## src/rtl/decoder_3x8.sv

```systemverilog
// decoder_3x8: registered 3-to-8 one-hot decoder with active-high enable.
// Select index is {a,b,c} with a as MSB. Outputs change one clock after the
// inputs are sampled; there is no combinational input-to-output path.
// Optional build macro: DECODER_HOLD_EN -- when defined, a disabled cycle
// holds y/vld/idx instead of clearing y and vld.
module decoder_3x8 (
    input  logic       clk,
    input  logic       rst_n,
    input  logic       en,
    input  logic       a,
    input  logic       b,
    input  logic       c,
    output logic [7:0] y,
    output logic       vld,
    output logic [2:0] idx
);

    logic [2:0] sel;
    logic [7:0] dec_onehot;

    logic [7:0] y_reg;
    logic [7:0] y_next;
    logic       vld_reg;
    logic       vld_next;
    logic [2:0] idx_reg;
    logic [2:0] idx_next;

    assign sel = {a, b, c};

    // One comparator per output line; exactly one matches any select value,
    // so the decode is one-hot by construction.
    generate
        for (genvar gi = 0; gi < 8; gi++) begin : g_dec
            assign dec_onehot[gi] = (sel == 3'(gi));
        end
    endgenerate

    // Next-state selection: an enabled cycle fully replaces the outputs,
    // a disabled cycle clears (default) or holds (DECODER_HOLD_EN).
    always_comb begin
        y_next   = y_reg;
        vld_next = vld_reg;
        idx_next = idx_reg;
        if (en) begin
            y_next   = dec_onehot;
            vld_next = 1'b1;
            idx_next = sel;
        end else begin
`ifdef DECODER_HOLD_EN
            y_next   = y_reg;
            vld_next = vld_reg;
`else
            y_next   = 8'h00;
            vld_next = 1'b0;
`endif
        end
    end

    // Output registers; reset takes priority over enable.
    always_ff @(posedge clk) begin
        if (!rst_n) begin
            y_reg   <= 8'h00;
            vld_reg <= 1'b0;
            idx_reg <= 3'b000;
        end else begin
            y_reg   <= y_next;
            vld_reg <= vld_next;
            idx_reg <= idx_next;
        end
    end

    assign y   = y_reg;
    assign vld = vld_reg;
    assign idx = idx_reg;

endmodule

```

## config.mk

```make
export PLATFORM = asap7
export DESIGN_NAME = decoder_3x8
export DESIGN_NICKNAME = d
export VERILOG_FILES = /design/src/rtl/decoder_3x8.sv
export SDC_FILE = /design/constraint.sdc
export NUM_CORES = 1
export LEC_CHECK = 0
export BUFFER_PORTS_ARGS = -buffer_cell BUFx2_ASAP7_75t_R
export CORE_UTILIZATION = 25
export CORNER = TC
export CTS_BUF_LIST = BUFx8_ASAP7_75t_R
export DETAILED_ROUTE_END_ITERATION = 6
export GPL_TIMING_DRIVEN = 1
export PLACE_DENSITY = 0.46
export SYNTH_ARGS = -nofsm -noshare
export SYNTH_HDL_FRONTEND = slang
export SYNTH_SLANG_ARGS = --single-unit
```

## constraint.sdc

```tcl
# times in ps, capacitances in fF
create_clock -name clk -period 113 [get_ports clk]
set_clock_uncertainty 20 [all_clocks]
set_input_delay 22.6 -clock clk [delete_from_list [all_inputs] [get_ports clk]]
set_output_delay 22.6 -clock clk [all_outputs]
set_load 2 [all_outputs]
```

==> summary.md, run 1 <==
| Metric | Value |
|---|---|
| Status | `finished with violations` |
| Violated checks | `negative setup slack` |
| Final HPWL DP | `78.60 um` |
| Final period utilization | `1.481` |
| F_max | `5.974 GHz` |
| DIE HEIGHT | `7.007 um` |
| Starting density of the core | `0.2597` |
| Slowest CP cell | `DFFHQNx1` |
| Crit path capture type | `output port` |
| Minimum clock period after layout | `167.4 ps` |
| Synth Cell Area | `6.269 um2` |
| RSZ-0062 raised after global routing | `yes` |
| CP max stage delay | `51 ps` |
| Routed len/inst | `0.9252 um` |
| Top Ports | `18` |
| # setup viols final | `15` |
| Inserted Clock Buffers | `3` |
| GR Overflow Total | `0` |
| Detail Route Antenna Nets | `0` |
| Layout area overhead | `58.61%` |
| Worst setup SP type | `flop` |
| Detailed Route WL | `99 um` |
| Async SR Flop Fraction | `0` |
| Pwr dens | `29950 mW/mm2` |
| Slew HR | `0.8642` |
| Via count | `422` |
| Worst setup margin | `-54.38 ps` |
| Die X | `7.007 um` |
| Syn_nets | `51` |
| Crit path cell chain | `INVx2 > BUFx3` |
| Share of the synthesized area in the top cell type | `0.5581` |
| Clock Root Buffer | `BUFx8` |
| Synth cell count leaders | `DFFHQNx1, INVx1, AND4x2, AND5x1, INVx2` |
| M3 WL post-DR | `36 um` |
| Max-cap violations | `0` |
| Peak supply drop | `8.840 mV` |
| CTS sink count | `12` |
| Post-synth top area cell | `DFFHQNx1` |
| Cell family with most CP delay | `flip-flops` |
| Site Rows | `18` |
| Nets | `79` |
| Hold Path Class | `in -> reg` |
| Register area | `3.499 um2` |
| Clk buf depth | `2` |
| Share of cells above drive strength 1 | `0.6056` |
| WL M4 | `10 um` |
| CTS tree | `done` |
| WL M2 | `37 um` |
| Largest cells by area after synthesis | `DFFHQNx1, INVx1, AND4x2` |
| Seq cells post-synth | `12` |
| Max-slew violations | `0` |
| Core area | `24.14 um2` |
| WP data required | `70 ps` |
| Post-route DRC | `0` |
| Iteration count of the initial detailed-routing pass | `3` |
| Count of input and output buffers | `17` |
| Max FFs per register | `8` |
| Top FF cell, synth | `DFFHQNx1` |
| Yosys cell types | `12` |
| Vias in the first global route | `443` |
| GRT Overall Usage | `0.02796` |
| Leakage | `9.018 nW` |
| Fill cells | `133` |
| Largest net degree at the start of global routing | `13` |
| Ant diodes | `0` |
| Initial DRC Count | `6` |
| Warnings from Yosys | `1` |
| Crit-path max FO | `2` |
| H-Tree Depth | `1` |
| Hold Slack | `1.327 ps` |
| Dpl ws | `-39.79 ps` |
| Die Area | `49.10 um2` |
| Sequential cell area fraction in the yosys report | `0.5581` |
| Worst-Margin Slew | `43.44 ps` |
| Worst path buffer plus inverter count | `2` |
| Multi-input logic area | `1.954 um2` |
| Setup Crit Path Kind | `reg -> out` |
| GPL Wtd Cong | `0.4652` |
| Synthesized netlist cell count | `45` |
| Synthesized area per cell | `0.1393 um2` |
| Clock transition at path regs | `11 ps` |
| Via/cell ratio | `3.944` |
| Latest clock arrival within the worst-skew pair | `42 ps` |
| WP data arrival | `125 ps` |
| First-pass GRT wire length | `164 um` |
| Final hold violations | `0` |
cells in the final DEF (no fill, tap or decap), drive strengths merged:
cell	n
BUF	28
INV	15
DFFHQN	12
AND4	4
AND5	4
NAND2	2
OA211	2
AND2	2
OAI21	1
NOR2	1
worst register-to-register path, stage by stage (launching register included):
cell and delay (ps):
DFFHQNx1 51, INVx2 12, BUFx3 17, OAI21x1 10
NOR2x1 12
power by group:
group | switching (W) | leakage (nW) | internal (W)
Sequential | 0.00000155 | 2.67 | 0.000131
Combinational | 0.0000179 | 5.63 | 0.0000180
Clock | 0.0000393 | 0.716 | 0.0000898
cell families (layout without fill, tap and decap cells):
group,count (synthesis),in the layout,share of synthesized area
simple gates,13,13,0.2279
compound gates,3,3,0.05581
buf+inv,17,43,0.1581
flops,12,12,0.5581
final cells by class:
cell class	count	share of cell area
flip-flops and latches	12	0.3519
repair buffers	25	0.2082
multi-input cells	16	0.1965
well taps	36	0.1056
inverters	15	0.08504
clock buffers	3	0.05279
metal layers:
layer	GRT usage	vias up	share of wire
M1	-	195	-
M2	0.04784	186	0.37
M3	0.04110	26	0.36
M4	0.01516	15	0.10
M5	0.03876	0	0.14
M6	0	0	0
M7	0	-	0
worst paths after layout:
kind                        from             endpoint  slack (ps)  depth (start not counted)
max          idx[0]$_SDFFE_PN0P_               idx[0]         -54                          2
min reg2reg  idx[2]$_SDFFE_PN0P_  idx[2]$_SDFFE_PN0P_          57                          2
max reg2reg  idx[0]$_SDFFE_PN0P_  idx[0]$_SDFFE_PN0P_         -20                          4
min                           en      y[3]$_SDFF_PN0_           1                          2
metrics by stage:
stage	util	power [W]	std cells	cell area (um2)	TNS, ps
floorplan	-	0.0001563	45	6.692	-68.75
global placement	0.3696	0.0001675	100	8.923	-488.4
detailed placement	0.3696	0.0001675	100	8.923	-491.4
CTS	0.4076	0.0002991	106	9.842	-622.8
global route	0.4118	0.0003066	107	9.944	-671.6
finish	0.4118	0.0002979	107	9.944	-627.8
repair_timing:
action                     in CTS  in global routing
resized for setup              12                  1
hold endpoints to repair        9                  0
setup endpoints to repair      15                 16
hold buffers                    3                  0
pin swaps                       0                  1
setup buffers                   0                  1
(Power assumes the default switching activity.)
==> run 2: changes to the inputs <==
Settings changed: ABC_AREA from default to 1, PLACE_DENSITY 0.46 to 0.45.
==> summary.md, run 2 <==
| Metric | Value |
|---|---|
| Status | `finished with violations` |
| Violated checks | `negative setup slack` |
| Site Rows | `19` |
| Syn_nets | `61` |
| GRT Overall Usage | `0.02583` |
| Synthesized area per cell | `0.1304 um2` |
| Most frequent cell after synthesis | `INVx1` |
| Via/cell ratio | `3.322` |
| Async SR Flop Fraction | `0` |
| Largest cells by area after synthesis | `DFFHQNx1, NOR2x1, INVx1` |
| Layout area overhead | `54.07%` |
| Sequential cell area fraction in the yosys report | `0.4878` |
| Post-layout util | `0.4071` |
| Largest net degree at the start of global routing | `8` |
| Minimum clock period after layout | `168.3 ps` |
| Placed Area | `9.506 um2` |
| Core area | `27.15 um2` |
| Slew HR | `0.8334` |
| Post-synth top area cell | `DFFHQNx1` |
| Routed len/inst | `0.8099 um` |
| Final period utilization | `1.490` |
| R2R Setup Slk | `-23 ps` |
| Crit path cell chain | `INVx2 > BUFx6f` |
| Vias in the first global route | `415` |
| Count of input and output buffers | `17` |
| Total negative slack | `-669.4 ps` |
| Setup Crit Path Kind | `reg -> out` |
| Worst setup SP type | `flop` |
| Peak supply drop | `11.06 mV` |
| Die X | `7.356 um` |
| Worst setup margin | `-55.33 ps` |
| CTS sink count | `12` |
| GPL Wtd Cong | `0.4771` |
| Slowest CP cell | `DFFHQNx1` |
| Initial DRC Count | `1` |
| Dpl ws | `-28.01 ps` |
| Seq cells post-synth | `12` |
| DIE HEIGHT | `7.356 um` |
| GR Overflow Total | `0` |
| Fill cells | `144` |
| Detailed Route WL | `98 um` |
| Synthesized netlist cell count | `55` |
| First-pass GRT wire length | `158 um` |
| RSZ-0062 raised after global routing | `yes` |
| Switch Pwr | `0.00006734 W` |
| Share of cells above drive strength 1 | `0.4578` |
| WP data required | `70 ps` |
| Most frequent cells in the layout | `BUFx3, INVx1, NOR2x1, DFFHQNx1, BUFx2` |
| Power share of the clock group | `0.481` |
| Worst path buffer plus inverter count | `2` |
| Switching part of the total | `0.1995` |
| Pint | `0.0002703 W` |
| Max-slew violations | `0` |
| Warnings from Yosys | `1` |
| Iteration count of the initial detailed-routing pass | `2` |
| Clock transition at path regs | `12 ps` |
| Clock Root Buffer | `BUFx8` |
| Max FFs per register | `8` |
| CP max stage delay | `51 ps` |
| Synth Cell Area | `7.173 um2` |
| Via count | `402` |
| Yosys cell types | `11` |
| Pwr dens | `30550 mW/mm2` |
| Detail Route Antenna Nets | `0` |
| Max-cap violations | `0` |
| Top FF cell, synth | `DFFHQNx1` |
| Commonest non-fill, non-tap cell in the layout | `BUFx3` |
| Hold Path Class | `in -> reg` |
| Clk buf depth | `2` |
| Inserted Clock Buffers | `3` |
| Logic pwr share | `0.127` |
| Nets | `90` |
| Flop pwr share | `0.392` |
| M3 WL post-DR | `35 um` |
| Final hold violations | `0` |
| H-Tree Depth | `1` |
| F_max | `5.941 GHz` |
| WL M4 | `15 um` |
| CTS tree | `done` |
| Top Ports | `18` |
| Worst-Margin Slew | `53.30 ps` |
| WP data arrival | `126 ps` |
| Ant diodes | `0` |
| Synth cell count leaders | `INVx1, DFFHQNx1, NOR2x1, NAND2x1` |
| Latest clock arrival within the worst-skew pair | `42 ps` |
| WL M2 | `39 um` |
| Crit path capture type | `output port` |
| # setup viols final | `15` |
| Leakage | `9.680 nW` |
| Post-route DRC | `0` |
| Starting density of the core | `0.2642` |
| Cell family with most CP delay | `flip-flops` |
| Pwr Total | `0.0003376 W` |
| Die Area | `54.11 um2` |
| Finished Cell Area | `11.05 um2` |
| Final HPWL DP | `83.30 um` |
| Crit-path max FO | `2` |
| Share of the synthesized area in the top cell type | `0.4878` |
-- run 2: tightest hold or removal path, cell delays in order --
cell,delay (ps)
BUFx2,16
INVx1,10
NAND2x1,14
NOR2x1,12
-- run 2: worst paths after layout --
| kind | startpoint | endpoint | cells after the start |
|---|---|---|---|
| worst max-delay path | idx[0]$_SDFFE_PN0P_ | idx[0] | 2 |
| worst min-delay path | c | y[6]$_SDFF_PN0_ | 4 |
| worst max register to register | idx[0]$_SDFFE_PN0P_ | idx[0]$_SDFFE_PN0P_ | 4 |
| worst min register to register | idx[1]$_SDFFE_PN0P_ | idx[1]$_SDFFE_PN0P_ | 4 |
-- run 2: routing by layer --
| layer | part of all wire | GRT usage |
|---|---|---|
| M2 | 0.40 | 0.04209 |
| M3 | 0.36 | 0.04287 |
| M4 | 0.15 | 0.02738 |
| M5 | 0.082 | 0.01811 |
| M6 | 0 | 0 |
| M7 | 0 | 0 |
-- run 2: power by group through the flow --
stage / logic [W] / registers (W) / clock network (W)
2_1_floorplan: 0.0000245 / 0.000136 / 0
3_3_place_gp: 0.0000351 / 0.000136 / 0
3_5_place_dp: 0.0000351 / 0.000136 / 0
4_1_cts: 0.0000425 / 0.000132 / 0.000165
5_1_grt: 0.0000449 / 0.000132 / 0.000169
6_report: 0.0000427 / 0.000132 / 0.000162
-- run 2: through the flow --
| step | cells | hold slack [ps] |
|---|---|---|
| final | 121 | 0.9580 |
| after floorplan | 55 | 9.033 |
| after global routing | 121 | 3.032 |
| after global placement | 110 | 37.70 |
| after CTS | 120 | 1.321 |
| after detailed placement | 110 | 38.22 |
-- run 2: timing repair --
item | in CTS | in global routing
resized for setup | 14 | 0
hold buffers | 4 | 0
hold endpoints to repair | 8 | 0
pin swaps | 1 | 0
setup buffers | 2 | 2
setup endpoints to repair | 15 | 15
-- run 2: layout make-up --
type,instances,area [um2],area share
tap,38,1.108,0.1003
inverter,17,0.8311,0.07520
multi-input combinational,24,2.595,0.2348
timing repair buffer,26,2.318,0.2098
sequential,12,3.499,0.3166
clock buffer,4,0.6998,0.06332
-- run 2: kinds of logic after synthesis --
group                  Yosys count  synth area share
AND/OR/NAND/NOR                 21            0.3130
buffers and inverters           19            0.1504
flip-flops                      12            0.4878
AO/OA/AOI/OAI                    3           0.04878
==> run 3: changes to the inputs <==
Settings changed: PLACE_DENSITY 0.45 to 0.56.
==> summary.md, run 3 (same netlist as run 2, synthesis figures left out) <==
| Metric | Value |
|---|---|
| M3 WL post-DR | `37 um` |
| Slew HR | `0.8319` |
| Die Area | `54.11 um2` |
| Setup Crit Path Kind | `reg -> out` |
| Via/cell ratio | `3.731` |
| Commonest non-fill, non-tap cell in the layout | `BUFx3` |
| CTS sink count | `12` |
| RSZ-0062 raised after global routing | `yes` |
| Post-route DRC | `0` |
| Hold Slack | `-0.3752 ps` |
| Initial DRC Count | `4` |
| Final period utilization | `1.484` |
| Pwr dens | `28080 mW/mm2` |
| Worst reg2reg path endpoint | `idx[0]$_SDFFE_PN0P_` |
| Final hold violations | `1` |
| DIE HEIGHT | `7.356 um` |
| Most frequent cells in the layout | `BUFx3, INVx1, NOR2x1, DFFHQNx1, BUFx2` |
| Layout area overhead | `51.43%` |
| Max FFs per register | `8` |
| Detailed Route WL | `99 um` |
| Largest net degree at the start of global routing | `8` |
| CTS tree | `done` |
| Iteration count of the initial detailed-routing pass | `2` |
| Max-cap violations | `0` |
| Crit-path max FO | `2` |
| Crit path capture type | `output port` |
| Hold Path Class | `in -> reg` |
| Worst-Margin Slew | `53.79 ps` |
| GRT Overall Usage | `0.02748` |
| Clock transition at path regs | `11 ps` |
| Worst setup margin | `-54.67 ps` |
| Share of cells above drive strength 1 | `0.4444` |
| Worst Setup EP | `idx[2]` |
| Fill cells | `143` |
| Status | `finished with violations` |
| GPL Wtd Cong | `0.4739` |
| Finished Cell Area | `10.86 um2` |
| Final HPWL DP | `86.20 um` |
| Die X | `7.356 um` |
| Minimum clock period after layout | `167.7 ps` |
| WL M2 | `34 um` |
| GR Overflow Total | `0` |
| Ant diodes | `0` |
| Clk buf depth | `2` |
| Core area | `27.15 um2` |
| WP data required | `70 ps` |
| Clock Root Buffer | `BUFx8` |
| Dpl ws | `-28.08 ps` |
| Detail Route Antenna Nets | `0` |
| WP data arrival | `125 ps` |
| Max-slew violations | `0` |
| First-pass GRT wire length | `175 um` |
| Count of input and output buffers | `17` |
| Worst r2r src | `idx[0]$_SDFFE_PN0P_` |
| R2R cell count | `4` |
| Nets | `89` |
| Leakage | `9.475 nW` |
| Top Ports | `18` |
| Routed len/inst | `0.8319 um` |
| Setup crit start | `idx[2]$_SDFFE_PN0P_` |
| Latest clock arrival within the worst-skew pair | `42 ps` |
| F_max | `5.964 GHz` |
| WL M4 | `18 um` |
| Via count | `444` |
| Site Rows | `19` |
| Peak supply drop | `10.36 mV` |
| Violated checks | `negative hold slack, negative setup slack` |
| H-Tree Depth | `1` |
| Vias in the first global route | `490` |
| Worst setup SP type | `flop` |
| R2R Setup Slk | `-23 ps` |
| Placed Area | `9.564 um2` |
| Starting density of the core | `0.2642` |
| Inserted Clock Buffers | `3` |
| # setup viols final | `15` |
## run 3: cell types whose count changed in the layout (fill, tap and decap cells not counted), sizes merged
cell and delta:
BUF -2
## run 3: where the power goes
part	total, W	leakage [nW]	internal, W	switching, W
registers	0.000133	2.67	0.000131	0.00000145
logic	0.0000429	6.09	0.0000201	0.0000228
clock network	0.000130	0.716	0.0000898	0.0000398
## run 3: cell type report
type	instances	area (um2)	area share
flip-flops and latches	12	3.499	0.3221
multi-input cells	24	2.595	0.2389
repair buffers	25	2.304	0.2121
well taps	38	1.108	0.1020
inverters	17	0.8311	0.07651
clock buffers	3	0.5249	0.04832
## run 3: per-layer routing
metal	part of all wire	global-route usage	vias up
M6	0	0	0
M5	0.081	0.02058	0
M2	0.34	0.04614	205
M4	0.18	0.02899	11
M3	0.37	0.04348	27
M7	0	0	-
M1	-	-	201
## run 3: through the flow
| step | instances | hold slack (ps) | power (W) | utilization | TNS (ps) |
|---|---|---|---|---|---|
| 2_1_floorplan | 55 | 9.033 | 0.0001601 | - | -38.66 |
| 3_3_place_gp | 110 | 37.74 | 0.0001713 | 0.3523 | -352.8 |
| 3_5_place_dp | 110 | 38.02 | 0.0001714 | 0.3523 | -360.1 |
| 4_1_cts | 119 | 0.3012 | 0.0003056 | 0.3958 | -666.6 |
| 6_report | 119 | -0.3752 | 0.0003050 | 0.4001 | -663.6 |
| 5_1_grt | 119 | 1.676 | 0.0003133 | 0.4001 | -714.0 |
## run 3: repair_timing
action                                 CTS  global route
setup endpoints to repair               15            15
hold buffers                             3             0
pin swaps                                2             0
resized for setup                       12             2
endpoints found under the hold margin    6             0
setup buffers                            3             1
## run 3: worst min-delay path by stage
stage                                     end  from  cells past startpoint  slack (ps)
after global placement    idx[2]$_SDFFE_PN0P_     a                      3          38
after floorplan           idx[2]$_SDFFE_PN0P_     a                      2           9
after detailed placement  idx[2]$_SDFFE_PN0P_     a                      3          38
after CTS                 idx[0]$_SDFFE_PN0P_    en                      3         0.3
final                     idx[0]$_SDFFE_PN0P_    en                      3        -0.4
after global routing      idx[1]$_SDFFE_PN0P_    en                      3           2
## run 3: critical path, cell delays in order (launching register included)
cell	delay, ps
DFFHQNx1	52
INVx2	13
BUFx6f	18
